===== src/rtl/fifo_wr_arbiter.sv =====
// Four-requester arbiter granting bursts of up to BURST_LEN writes into a shared FIFO.
// Define ARB_FIXED_PRI_EN for fixed lowest-index priority instead of round-robin.
module fifo_wr_arbiter #(
  parameter int DATA_W    = 8,
  parameter int BURST_LEN = 4
) (
  input  logic              clk,
  input  logic              rst,
  input  logic [3:0]        req,
  input  logic [DATA_W-1:0] din0,
  input  logic [DATA_W-1:0] din1,
  input  logic [DATA_W-1:0] din2,
  input  logic [DATA_W-1:0] din3,
  input  logic              fifo_full,
  output logic [3:0]        ack,
  output logic [3:0]        grant,
  output logic              fifo_wr_en,
  output logic [DATA_W-1:0] fifo_din,
  output logic              busy
);

  // Handshake: requester i raises req[i] and holds din stable; a word is
  // transferred in every cycle where req[i] & ack[i] are both high. ack is
  // combinational and never asserts while fifo_full is high or rst is high.

  typedef enum logic {IDLE = 1'b0, BURST = 1'b1} state_t;

  localparam logic [3:0] LAST_CNT = 4'(BURST_LEN - 1);

  state_t     state;
  logic [1:0] owner;
  logic [3:0] count;
  logic [1:0] winner;
  logic       wr;
  logic       last_wr;

`ifndef ARB_FIXED_PRI_EN
  logic [1:0] rr_ptr;

  // Scan from the farthest offset down so the nearest set bit above rr_ptr wins.
  always_comb begin
    winner = rr_ptr;
    for (int k = 3; k >= 0; k--) begin
      if (req[rr_ptr + 2'(k)]) winner = rr_ptr + 2'(k);
    end
  end
`else
  always_comb begin
    winner = 2'd0;
    for (int k = 3; k >= 0; k--) begin
      if (req[k]) winner = 2'(k);
    end
  end
`endif

  assign wr      = (state == BURST) && req[owner] && !fifo_full && !rst;
  assign last_wr = wr && (count == LAST_CNT);

  always_ff @(posedge clk) begin
    if (rst) begin
      state <= IDLE;
      owner <= 2'd0;
      count <= 4'd0;
`ifndef ARB_FIXED_PRI_EN
      rr_ptr <= 2'd0;
`endif
    end else begin
      case (state)
        IDLE: begin
          if (|req) begin
            owner <= winner;
            count <= 4'd0;
            state <= BURST;
          end
        end
        BURST: begin
          if (!req[owner] || last_wr) begin
            state <= IDLE;
`ifndef ARB_FIXED_PRI_EN
            rr_ptr <= owner + 2'd1;
`endif
          end else if (wr) begin
            count <= count + 4'd1;
          end
        end
        default: state <= IDLE;
      endcase
    end
  end

  always_comb begin
    grant      = 4'b0000;
    ack        = 4'b0000;
    fifo_wr_en = wr;
    busy       = (state == BURST);
    fifo_din   = '0;
    if (state == BURST) begin
      grant = 4'b0001 << owner;
      case (owner)
        2'd0:    fifo_din = din0;
        2'd1:    fifo_din = din1;
        2'd2:    fifo_din = din2;
        default: fifo_din = din3;
      endcase
    end
    if (wr) ack = 4'b0001 << owner;
  end

endmodule


===== config.mk =====
export PLATFORM = asap7
export DESIGN_NAME = fifo_wr_arbiter
export DESIGN_NICKNAME = d
export VERILOG_FILES = /design/src/rtl/fifo_wr_arbiter.sv
export SDC_FILE = /design/constraint.sdc
export NUM_CORES = 1
export LEC_CHECK = 0
export ABC_AREA = 1
export BUFFER_PORTS_ARGS = -buffer_cell BUFx4_ASAP7_75t_R
export CORE_UTILIZATION = 50
export CORNER = TC
export CTS_CLUSTER_SIZE = 12
export DETAILED_ROUTE_END_ITERATION = 12
export PLACE_DENSITY = 0.82
export SLEW_MARGIN = 20
export SYNTH_ARGS = -nofsm -noshare
export SYNTH_HDL_FRONTEND = slang
export SYNTH_SLANG_ARGS = --single-unit

===== constraint.sdc =====
# times in ps, capacitances in fF
create_clock -name clk -period 810 [get_ports clk]
set_clock_uncertainty 10 [all_clocks]
set_input_delay 81 -clock clk [delete_from_list [all_inputs] [get_ports clk]]
set_output_delay 81 -clock clk [all_outputs]
set_load 5 [all_outputs]

# [After elaboration in Yosys (flattened, before gate mapping)]
# Cells that the tools add are included.
# Widths: inputs -> output; s select.
[word_totals] reg_bits=9 latchBits=0 mem_bits_rw=0 mem_bits_ro=0 in_bits=39 out_inout_bits=18 wordCells=60 n_memories=0
[op_classes] add_sub_neg=5 n_mul=0 n_div=0 order_cmp=5 eq_ne=6 shift=1 mux=25 bitwise_logic=1 reduce_logical=13
[op_table] cell="$pmux 8 s3" count=1
[op_table] cell="$mux 4" count=5
[op_table] cell="$lt 2x3->1 const B" count=5
[op_table] cell="$bmux 1 s2" count=5
[op_table] cell="$mux 2" count=4
[op_table] cell="$mux 8" count=1
[op_table] cell="$pmux 4 s2" count=1
[op_table] cell="$mux 1" count=7
[op_table] cell="$add 2x1->2 const B" count=2
[op_table] cell="$add 2x2->2 const B" count=2
[op_table] cell="$add 4x1->4 const B" count=1
[op_table] cell="$eq 4x2->1 const B" count=1
[op_table] cell="$logic_and 1x1->1" count=4
[op_table] cell="$ne 2x2->1 const B" count=2
[op_table] cell="$reduce_and 2->1" count=2
[op_table] cell="$reduce_or 4->1" count=1
[op_table] cell="$shl 1x2->4 const A" count=1
[op_table] cell="$logic_not 1->1" count=3
[op_table] cell="$reduce_and 3->1" count=1
[op_table] cell="$eq 2x1->1 const B" count=1
[op_table] cell="$eq 2x2->1 const B" count=1
[op_table] cell="$logic_not 2->1" count=1
[op_table] cell="$ne 2x1->1 const B" count=1
[op_table] cell="$pmux 1 s2" count=1
[op_table] cell="2 further kinds" count=2

# [Depth between registers and ports, before layout]
# Gate-level depths: netlist of the first run.
[logic_depth] word_depth=9 ltp_mapped=9 ltp_nobuf=8

# [Worst setup path before layout of the first run]
# OpenSTA, ideal clock, no wires.
[synth_timing] kind="reg-to-output" startpoint="register owner[0]" endpoint="output port ack[0]" arrival_ps=234.6 required_ps=719.0 slack_ps=484.4 path_stages_with_launch=7 path_buffers=0 path_cell_list="DFFHQNx1 INVx1 NOR2x2 AOI22x1 NAND2x2 AND2x2 AND3x1"
[synth_via] elab_chain_cells=6
[synth_lines] element="start, declared" line="31" source="logic [1:0] owner;"
[synth_lines] element="start signal, assigned" line="71" source="owner <= winner;"
[synth_lines] element="$bmux 1 s2" line="56" source="assign wr = (state == BURST) && req[owner] && !fifo_full && !rst;"
[synth_lines] element="$mux 1 (implied by the code)" line="56"
[synth_lines] element="$logic_and 1x1->1 (3 in series)" line="56"
[synth_lines] element="via fifo_wr_en" line="17" source="output logic fifo_wr_en,"
[synth_lines] element="$mux 4" line="106" source="if (wr) ack = 4'b0001 << owner;"
[synth_lines] element="end, declared" line="15" source="output logic [3:0] ack,"
# The timed path passes the listed nets, and every way through them passes these cells. The select of a mux whose other input is x is not followed.

# [Worst setup path in the final report of the first run]
[layout_timing] startpoint="register owner[0]" endpoint="output port ack[0]"
[layout_via] elab_chain_cells=6
[layout_lines] element="$bmux 1 s2" line="56"
[layout_lines] element="$mux 1 (implied by the code)" line="56"
[layout_lines] element="$logic_and 1x1->1 (3 in series)" line="56"
[layout_lines] element="$mux 4 (*)" line="106"
# Every way passes the cells marked *; elsewhere a longest branch is shown, timed or not. The select of a mux whose other input is x is not followed.

==> flow_summary_export.csv, run 1 <==
group,metric,value,unit
run_status,outcome,"finished clean",
die,coreArea,33.4,sq um
clock_tree,insertion_delay,40,ps
sta,max_freq,2390,MHz
clock_tree,cts_hold_buf,0,
cells_and_area,fin_util,71.9,%
power_and_ir_drop,power_density,3570,nW/um^2
synth,synth_top_flop_cell,"DFFHQNx1",
route,vias,1583,
die,start_util,53.3,%
route,routed_wl,420,um
clock_tree,cts_tree,"built",
route,firstDrtPassIters,2,
clock_tree,cts_buffer_depth,2,
synth,syn_area,17.8,sq um
synth,ys_types,31,
route,wl_per_cell,1.62,um
sta,hold_viol,0,
placement,dp_hpwl,361,um
worst_setup_path,worstPathArrival,328,ps
clock_tree,cts-resized-gates,0,
power_and_ir_drop,netSwitchingPower,0.0368,mW
synth,synth-seq-cells,9,
run,maxCapViolations,0,
sta,period_share,51.7,%
worst_setup_path,cp_max_fo,12,
worst_setup_path,start_kind,"register",
worst_hold_path,hold_path_class,"primary input to register",
placement,io_buffers,56,
synth,async_flop_share,0,%
worst_hold_path,min_to,"count[2]",
power_and_ir_drop,peakVddDrop,0.00176,V
cells_and_area,drive_above_1_share,44.0,%
global_routing,grt_pass1_vias,1570,
synth,avgSynthCellArea,0.107,sq um
worst_setup_path,r2r_start,"owner[0]",
power_and_ir_drop,p_leak,22.2,nW
worst_setup_path,crit_required,719,ps
worst_setup_path,rrSetupSlack,485,ps
synth,synth_nets,205,
global_routing,globalRoute.totalOverflow,0,
synth,ys_seq_area_share,14.8,%
clock_tree,cts.clk_slew.worst_paths,21,ps
die,dieHeight,7.96,um
sta,relSlewSlack,64.9,%
worst_hold_path,hold_path.startpoint,"rst",
power_and_ir_drop,p_int,0.0489,mW
power_and_ir_drop,total_power,0.0857,mW
sta,timing.final.ws_setup,391,ps
route,antenna_left,0,
synth,synthesis.instances,166,
worst_hold_path,hold_depth,2,
sta,setup_tns,0,ps
sta,setup_violations,0,
clock_tree,root_buffer,"BUFx2",
route,drc_errors,0,
power_and_ir_drop,p_comb_share,60.2,%
sta,fin_crit,419,ps
synth,ys_warn_count,1,
placement,dp_slack,438,ps
sta,final_max_slew_viol_count,0,
clock_tree,cts_setup_buffers,0,
global_routing,grt_max_degree,17,
power_and_ir_drop,pwr-share-seq,23.4,%
die,dieArea,63.4,sq um
die,die_x,7.96,um
clock_tree,clkSinkCount,9,
sta,rsz0062_at_grt,"false",
clock_tree,cts_buffers,3,
sta,worstMarginPinSlew,112,ps
route,vias_per_cell,6.09,
placement,gp_congestion,0.521,
worst_setup_path,setup.worst_path.end_class,"output pin",
cells_and_area,syn_to_final_growth,35.0,%
die,floorplan.rows,21,
cells_and_area,fin_nets,258,
die,pin_count,57,
route,first_iter_violations,25,
synth,synth_top_cell_area_share,14.8,%
clock_tree,h-tree-depth,1,
synth,yosys.area.top_type,"DFFHQNx1",
global_routing,grt_pass1_wl,668,um
power_and_ir_drop,swShare,42.9,%
worst_setup_path,crit_type,"register to output pin",
worst_setup_path,r2r_cells,7,
power_and_ir_drop,p_clk_share,16.4,%
global_routing,grt.total_usage,8.31,%
worst_setup_path,reg2reg_to,"count[2]",
cells_and_area,antennaDiodeCount,0,
synth,yosys-top-cells-area,"DFFHQNx1 (15%), NOR2x1 (11%), AO21x1 (9.4%)",
sequential cells by signal, summed over array words and instances (netlist names):
register,cells
count,4
owner,2
rr_ptr,2
busy,1
cell usage after synthesis (3+ instances only):
cell type,n
NOR2x2,3
OA21x2,12
DFFHQNx1,9
NAND2x1,13
NOR2x1,23
AND3x1,7
AO21x1,19
AO22x1,6
AND2x2,5
AOI21x1,10
INVx1,19
INVx2,4
OAI21x1,7
power groups by stage:
stage | logic [mW] | clock network (mW) | registers [mW]
global route | 0.0539 | 0.0146 | 0.0203
floorplan | 0.0460 | 0 | 0.0172
CTS | 0.0519 | 0.0142 | 0.0200
detailed placement | 0.0517 | 0 | 0.0206
finish | 0.0516 | 0.0141 | 0.0200
global placement | 0.0510 | 0 | 0.0205
per-layer routing:
metal	GRT usage, %	vias up	routed length, um	share of wire, %
M2	17.6	790	146	35
M3	17.3	96	189	45
M6	0	0	0	0
M5	2.83	0	39	9.3
M1	-	655	-	-
M4	2.53	42	45	11
M7	0	-	0	0
placed cells by master (no fill, tap or decap):
master and count:
BUFx4 56, NOR2x1 23, INVx1 19, AO21x1 19, NAND2x1 13, OA21x2 12, AOI21x1 10, DFFHQNx1 9
OAI21x1 7, AND3x1 7, AO22x1 6, AND2x2 5, INVx2 4, NOR2x2 3, BUFx2 3, AND3x2 2
NAND2x2 2, OA211x2 2, OR3x1 2, XOR2x2 2, OAI22x1 2, NAND3x1 2, INVx4 1, INVx3 1
AND2x4 1, AOI22x1 1, OR4x1 1, AND4x1 1, XNOR2x2 1, BUFx10 1
critical path: stages, from the launching register on:
cell and delay [ps]:
DFFHQNx1 100, INVx1 36, NOR2x2 27, AOI22x1 20, NAND2x2 23, AND2x2 27, AND3x1 23, BUFx4 30
logic make-up after synthesis:
family                    Yosys count  synth area share, %
and+or+nand+nor                    62                 33.6
AOI/OAI and AO/OA                  59                 35.6
buffers and inverters              33                 13.3
DFF                                 9                 14.8
xor gates and xnor gates            3                 2.71
worst max-delay path by stage:
| stage | start | to | slack [ps] | depth (start not counted) |
|---|---|---|---|---|
| 2_1_floorplan | owner[0] | ack[0] | 484 | 6 |
| 3_3_place_gp | owner[0] | ack[0] | 442 | 7 |
| 3_5_place_dp | owner[0] | ack[0] | 438 | 7 |
| 4_1_cts | owner[0] | ack[0] | 391 | 7 |
| 5_1_grt | owner[0] | ack[0] | 378 | 7 |
| 6_report | owner[0] | ack[0] | 391 | 7 |
per-stage QoR:
step | hold slack (ps) | instance area (sq um) | cells
finish | 52.9 | 24.0 | 260
global route | 51.9 | 24.0 | 260
CTS | 52.5 | 24.0 | 260
detailed placement | 63.1 | 23.6 | 256
global placement | 62.4 | 23.6 | 256
floorplan | 59.5 | 17.8 | 166
cell type report:
class                           count  area [sq um]
Clock buffer                        4         0.423
Tap cell                           42          1.22
Sequential cell                     9          2.62
Timing Repair Buffer               56          5.72
Multi-Input combinational cell    124          12.8
Fill cell                         183          9.37
Inverter                           25          1.22
Note: power is estimated with default switching activity, not from simulation.
==> run 2, diff against run 1 <==
==> constraint.sdc (replaced) <==
# times in ps, capacitances in fF
create_clock -name clk -period 410 [get_ports clk]
set_clock_uncertainty 10 [all_clocks]
set_input_delay 41 -clock clk [delete_from_list [all_inputs] [get_ports clk]]
set_output_delay 41 -clock clk [all_outputs]
set_load 5 [all_outputs]
==> flow_summary_export.csv, run 2 (same netlist as run 1, synthesis figures left out) <==
group,metric,value,unit
run_status,outcome,"finished clean",
route,vias_per_cell,6.22,
clock_tree,insertion_delay,40,ps
power_and_ir_drop,netSwitchingPower,0.0731,mW
placement,dp_slack,76.8,ps
run,maxCapViolations,0,
cells_and_area,antennaDiodeCount,0,
power_and_ir_drop,peakVddDrop,0.00389,V
route,wl_per_cell,1.64,um
die,start_util,53.3,%
worst_hold_path,hold_path_class,"primary input to register",
clock_tree,cts_buffers,3,
worst_setup_path,crit_chain,"INVx1 > NOR2x2 > AOI22x1 > NAND2x2 > AND2x2 > AND3x1 > BUFx4",
worst_setup_path,max_stage_delay,102,ps
cells_and_area,reg_top3,"count (4), owner (2), rr_ptr (2)",
sta,worstMarginPinSlew,115,ps
route,first_iter_violations,32,
route,antenna_left,0,
global_routing,grt.total_usage,8.20,%
sta,hold_viol,0,
sta,max_freq,2620,MHz
clock_tree,cts_buffer_depth,2,
worst_setup_path,crit_type,"register to output pin",
route,routed_wl,427,um
global_routing,grt_max_degree,17,
clock_tree,h-tree-depth,1,
clock_tree,clkSinkCount,9,
worst_setup_path,worstPathArrival,330,ps
power_and_ir_drop,p_clk_share,16.3,%
clock_tree,cts_hold_buf,0,
placement,gp_congestion,0.519,
clock_tree,cts_tree,"built",
clock_tree,cts.clk_slew.worst_paths,21,ps
sta,rsz0062_at_grt,"false",
power_and_ir_drop,p_comb_share,60.3,%
clock_tree,root_buffer,"BUFx2",
power_and_ir_drop,p_leak,22.2,nW
global_routing,grt_pass1_wl,666,um
cells_and_area,layout_commonest_cell,"BUFx4",
worst_setup_path,start_kind,"register",
clock_tree,cts_setup_buffers,0,
cells_and_area,syn_to_final_growth,35.0,%
cells_and_area,largest_reg_flops,4,
global_routing,globalRoute.totalOverflow,0,
worst_setup_path,cp_max_fo,12,
die,die_x,7.96,um
die,pin_count,57,
power_and_ir_drop,swShare,43.1,%
sta,timing.final.ws_setup,28.6,ps
cells_and_area,final_cell_mix,"BUFx4 (56), NOR2x1 (23), INVx1 (19), AO21x1 (19), NAND2x1 (13)",
placement,io_buffers,56,
power_and_ir_drop,p_int,0.0967,mW
sta,fin_crit,381,ps
sta,final_max_slew_viol_count,0,
sta,setup_violations,0,
sta,period_share,93.0,%
worst_setup_path,crit_required,359,ps
route,firstDrtPassIters,2,
power_and_ir_drop,power_density,7080,nW/um^2
worst_setup_path,critPathBufInv,2,
cells_and_area,fin_nets,258,
placement,dp_hpwl,366,um
sta,relSlewSlack,64.1,%
worst_setup_path,cp_slowest_cell,"DFFHQNx1",
cells_and_area,drive_above_1_share,44.0,%
die,dieArea,63.4,sq um
power_and_ir_drop,pwr-share-seq,23.4,%
global_routing,grt_pass1_vias,1538,
route,drc_errors,0,
worst_setup_path,setup.worst_path.end_class,"output pin",
clock_tree,cts-resized-gates,0,
cells_and_area,regMostFlops,"count",
worst_setup_path,crit_family,"flip-flops",
die,coreArea,33.4,sq um
route,vias,1618,
die,floorplan.rows,21,
sta,setup_tns,0,ps
die,dieHeight,7.96,um
-- run 2: worst paths after layout --
path | cells past startpoint | slack [ps] | to | from
worst max-delay path | 7 | 29 | ack[0] | owner[0]
worst min register to register | 3 | 65 | count[3] | count[3]
worst max register to register | 7 | 79 | count[3] | owner[0]
worst min-delay path | 2 | 12 | count[2] | rst
-- run 2: worst reg2reg max path, stage by stage, from the launching register on --
cell and delay [ps]:
DFFHQNx1 97, INVx1 42, NOR2x2 27, AOI22x1 30
NAND2x2 19, AO21x1 46, AO21x1 35, AOI21x1 13
-- run 2: through the flow --
stage	power [mW]	utilization (%)	instance area, sq um	hold WS (ps)	instances
2_1_floorplan	0.125	-	17.8	44.5	166
3_3_place_gp	0.141	70.6	23.6	58.1	256
3_5_place_dp	0.143	70.6	23.6	58.7	256
4_1_cts	0.170	71.9	24.0	12.9	260
5_1_grt	0.175	71.9	24.0	12.8	260
6_report	0.170	71.9	24.0	12.5	260
-- run 2: power groups by stage --
stage / Clock, mW / Sequential (mW) / Combinational [mW]
global placement: 0 / 0.0405 / 0.101
CTS: 0.0276 / 0.0398 / 0.103
global route: 0.0282 / 0.0401 / 0.106
floorplan: 0 / 0.0340 / 0.0909
detailed placement: 0 / 0.0408 / 0.102
finish: 0.0277 / 0.0397 / 0.102
-- run 2: final cells by class --
type | instances | area, sq um
multi-input cells | 124 | 12.8
repair buffers | 56 | 5.72
well taps | 42 | 1.22
clock buffers | 4 | 0.423
fillers | 198 | 9.37
inverters | 25 | 1.22
flip-flops and latches | 9 | 2.62
-- run 2: metal layers --
| layer | track usage, % | up-vias | wire length [um] |
|---|---|---|---|
| M7 | 0 | - | 0 |
| M6 | 0 | 0 | 0 |
| M5 | 1.77 | 0 | 33 |
| M4 | 2.53 | 38 | 45 |
| M3 | 17.0 | 109 | 194 |
| M2 | 18.3 | 816 | 153 |
| M1 | - | 655 | - |
==> run 3, diff against run 2 <==
--- a/config.mk
+++ b/config.mk
@@ -7,11 +7,11 @@
 export LEC_CHECK = 0
 export ABC_AREA = 1
 export BUFFER_PORTS_ARGS = -buffer_cell BUFx4_ASAP7_75t_R
-export CORE_UTILIZATION = 50
+export CORE_UTILIZATION = 40
 export CORNER = TC
 export CTS_CLUSTER_SIZE = 12
 export DETAILED_ROUTE_END_ITERATION = 12
-export PLACE_DENSITY = 0.82
+export PLACE_DENSITY = 0.68
 export SLEW_MARGIN = 20
 export SYNTH_ARGS = -nofsm -noshare
 export SYNTH_HDL_FRONTEND = slang
==> flow_summary_export.csv, run 3 (same netlist as run 1, synthesis figures left out) <==
group,metric,value,unit
clock_tree,cts_tree,"built",
die,floorplan.rows,24,
run_status,outcome,"finished clean",
cells_and_area,antennaDiodeCount,0,
worst_setup_path,cp_max_fo,12,
route,drc_errors,0,
placement,dp_hpwl,367,um
run,maxCapViolations,0,
power_and_ir_drop,peakVddDrop,0.00150,V
clock_tree,insertion_delay,39,ps
sta,max_freq,2660,MHz
die,start_util,41.6,%
clock_tree,cts_hold_buf,0,
route,antenna_left,0,
cells_and_area,drive_above_1_share,44.0,%
sta,rsz0062_at_grt,"false",
worst_setup_path,worstPathArrival,326,ps
power_and_ir_drop,p_leak,22.0,nW
sta,relSlewSlack,65.0,%
global_routing,grt_pass1_vias,1536,
clock_tree,cts_buffer_depth,2,
cells_and_area,largest_reg_flops,4,
cells_and_area,reg_top3,"count (4), owner (2), rr_ptr (2)",
clock_tree,cts_buffers,3,
sta,period_share,91.8,%
worst_setup_path,crit_type,"register to output pin",
route,vias_per_cell,5.98,
global_routing,grt_pass1_wl,699,um
clock_tree,clkSinkCount,9,
route,firstDrtPassIters,3,
sta,fin_crit,377,ps
clock_tree,cts-resized-gates,0,
sta,hold_viol,0,
cells_and_area,syn_to_final_growth,35.3,%
route,vias,1591,
placement,gp_congestion,0.575,
power_and_ir_drop,power_density,6680,nW/um^2
cells_and_area,fin_nets,258,
worst_setup_path,start_kind,"register",
global_routing,globalRoute.totalOverflow,0,
die,coreArea,42.7,sq um
worst_setup_path,crit_required,359,ps
sta,worstMarginPinSlew,112,ps
clock_tree,h-tree-depth,1,
cells_and_area,layout_commonest_cell,"BUFx4",
global_routing,grt.total_usage,7.13,%
route,first_iter_violations,5,
sta,setup_violations,0,
sta,setup_tns,0,ps
cells_and_area,regMostFlops,"count",
sta,final_max_slew_viol_count,0,
cells_and_area,fin_util,56.3,%
die,dieArea,75.1,sq um
clock_tree,root_buffer,"BUFx2",
clock_tree,cts_setup_buffers,0,
placement,io_buffers,56,
worst_setup_path,setup.worst_path.end_class,"output pin",
route,wl_per_cell,1.62,um
cells_and_area,final_cell_mix,"BUFx4 (56), NOR2x1 (23), INVx1 (19), AO21x1 (19), NAND2x1 (13)",
clock_tree,cts.clk_slew.worst_paths,19,ps
sta,hold_ws,14.4,ps
die,pin_count,57,
global_routing,grt_max_degree,17,
die,dieHeight,8.67,um
route,routed_wl,431,um
die,die_x,8.67,um
worst_hold_path,hold_path_class,"primary input to register",
## run 3: path summary, 6_finish.rpt
kind                            startpoint  endpoint  slack (ps)  cells after the start
worst max-delay path              owner[0]    ack[0]          33                      7
worst min-delay path                   rst  count[2]          14                      2
worst max register to register    owner[0]  count[3]          84                      7
worst min register to register    count[3]  count[3]          65                      3
## run 3: area by class of cell
cell class                 count  area, sq um
fill                         247         18.6
inverter                      25         1.22
multi-input combinational    124         12.8
tap                           48         1.40
sequential                     9         2.62
timing repair buffer          56         5.72
clock buffer                   4        0.292
## run 3: per-layer routing
metal / global-route usage [%] / part of all wire, % / routed length [um] / vias to the layer above
M4: 2.27 / 8.6 / 37 / 42
M7: 0 / 0 / 0 / -
M1: - / - / - / 655
M3: 14.8 / 47 / 202 / 95
M5: 2.88 / 8.1 / 35 / 0
M6: 0 / 0 / 0 / 0
M2: 14.5 / 36 / 156 / 799
## run 3: stage by stage
step	power (mW)	area [sq um]	std cells	setup WS (ps)
after global routing	0.167	24.0	266	20.7
after detailed placement	0.143	23.8	262	78.1
after floorplan	0.125	17.8	166	124
after CTS	0.161	24.0	266	32.3
final	0.161	24.0	266	33.5
after global placement	0.142	23.8	262	83.3
## run 3: report_power, final
part	leakage [nW]	switching (mW)	total, mW	internal, mW
Clock	0.273	0.00916	0.0190	0.00986
Sequential	2.01	0.00894	0.0396	0.0307
Combinational	19.7	0.0537	0.102	0.0484
## run 3: critical path: stages (launching register included)
cell and delay [ps]:
DFFHQNx1 100, INVx1 36, NOR2x2 27, AOI22x1 19
NAND2x2 23, AND2x2 26, AND3x1 23, BUFx4 30
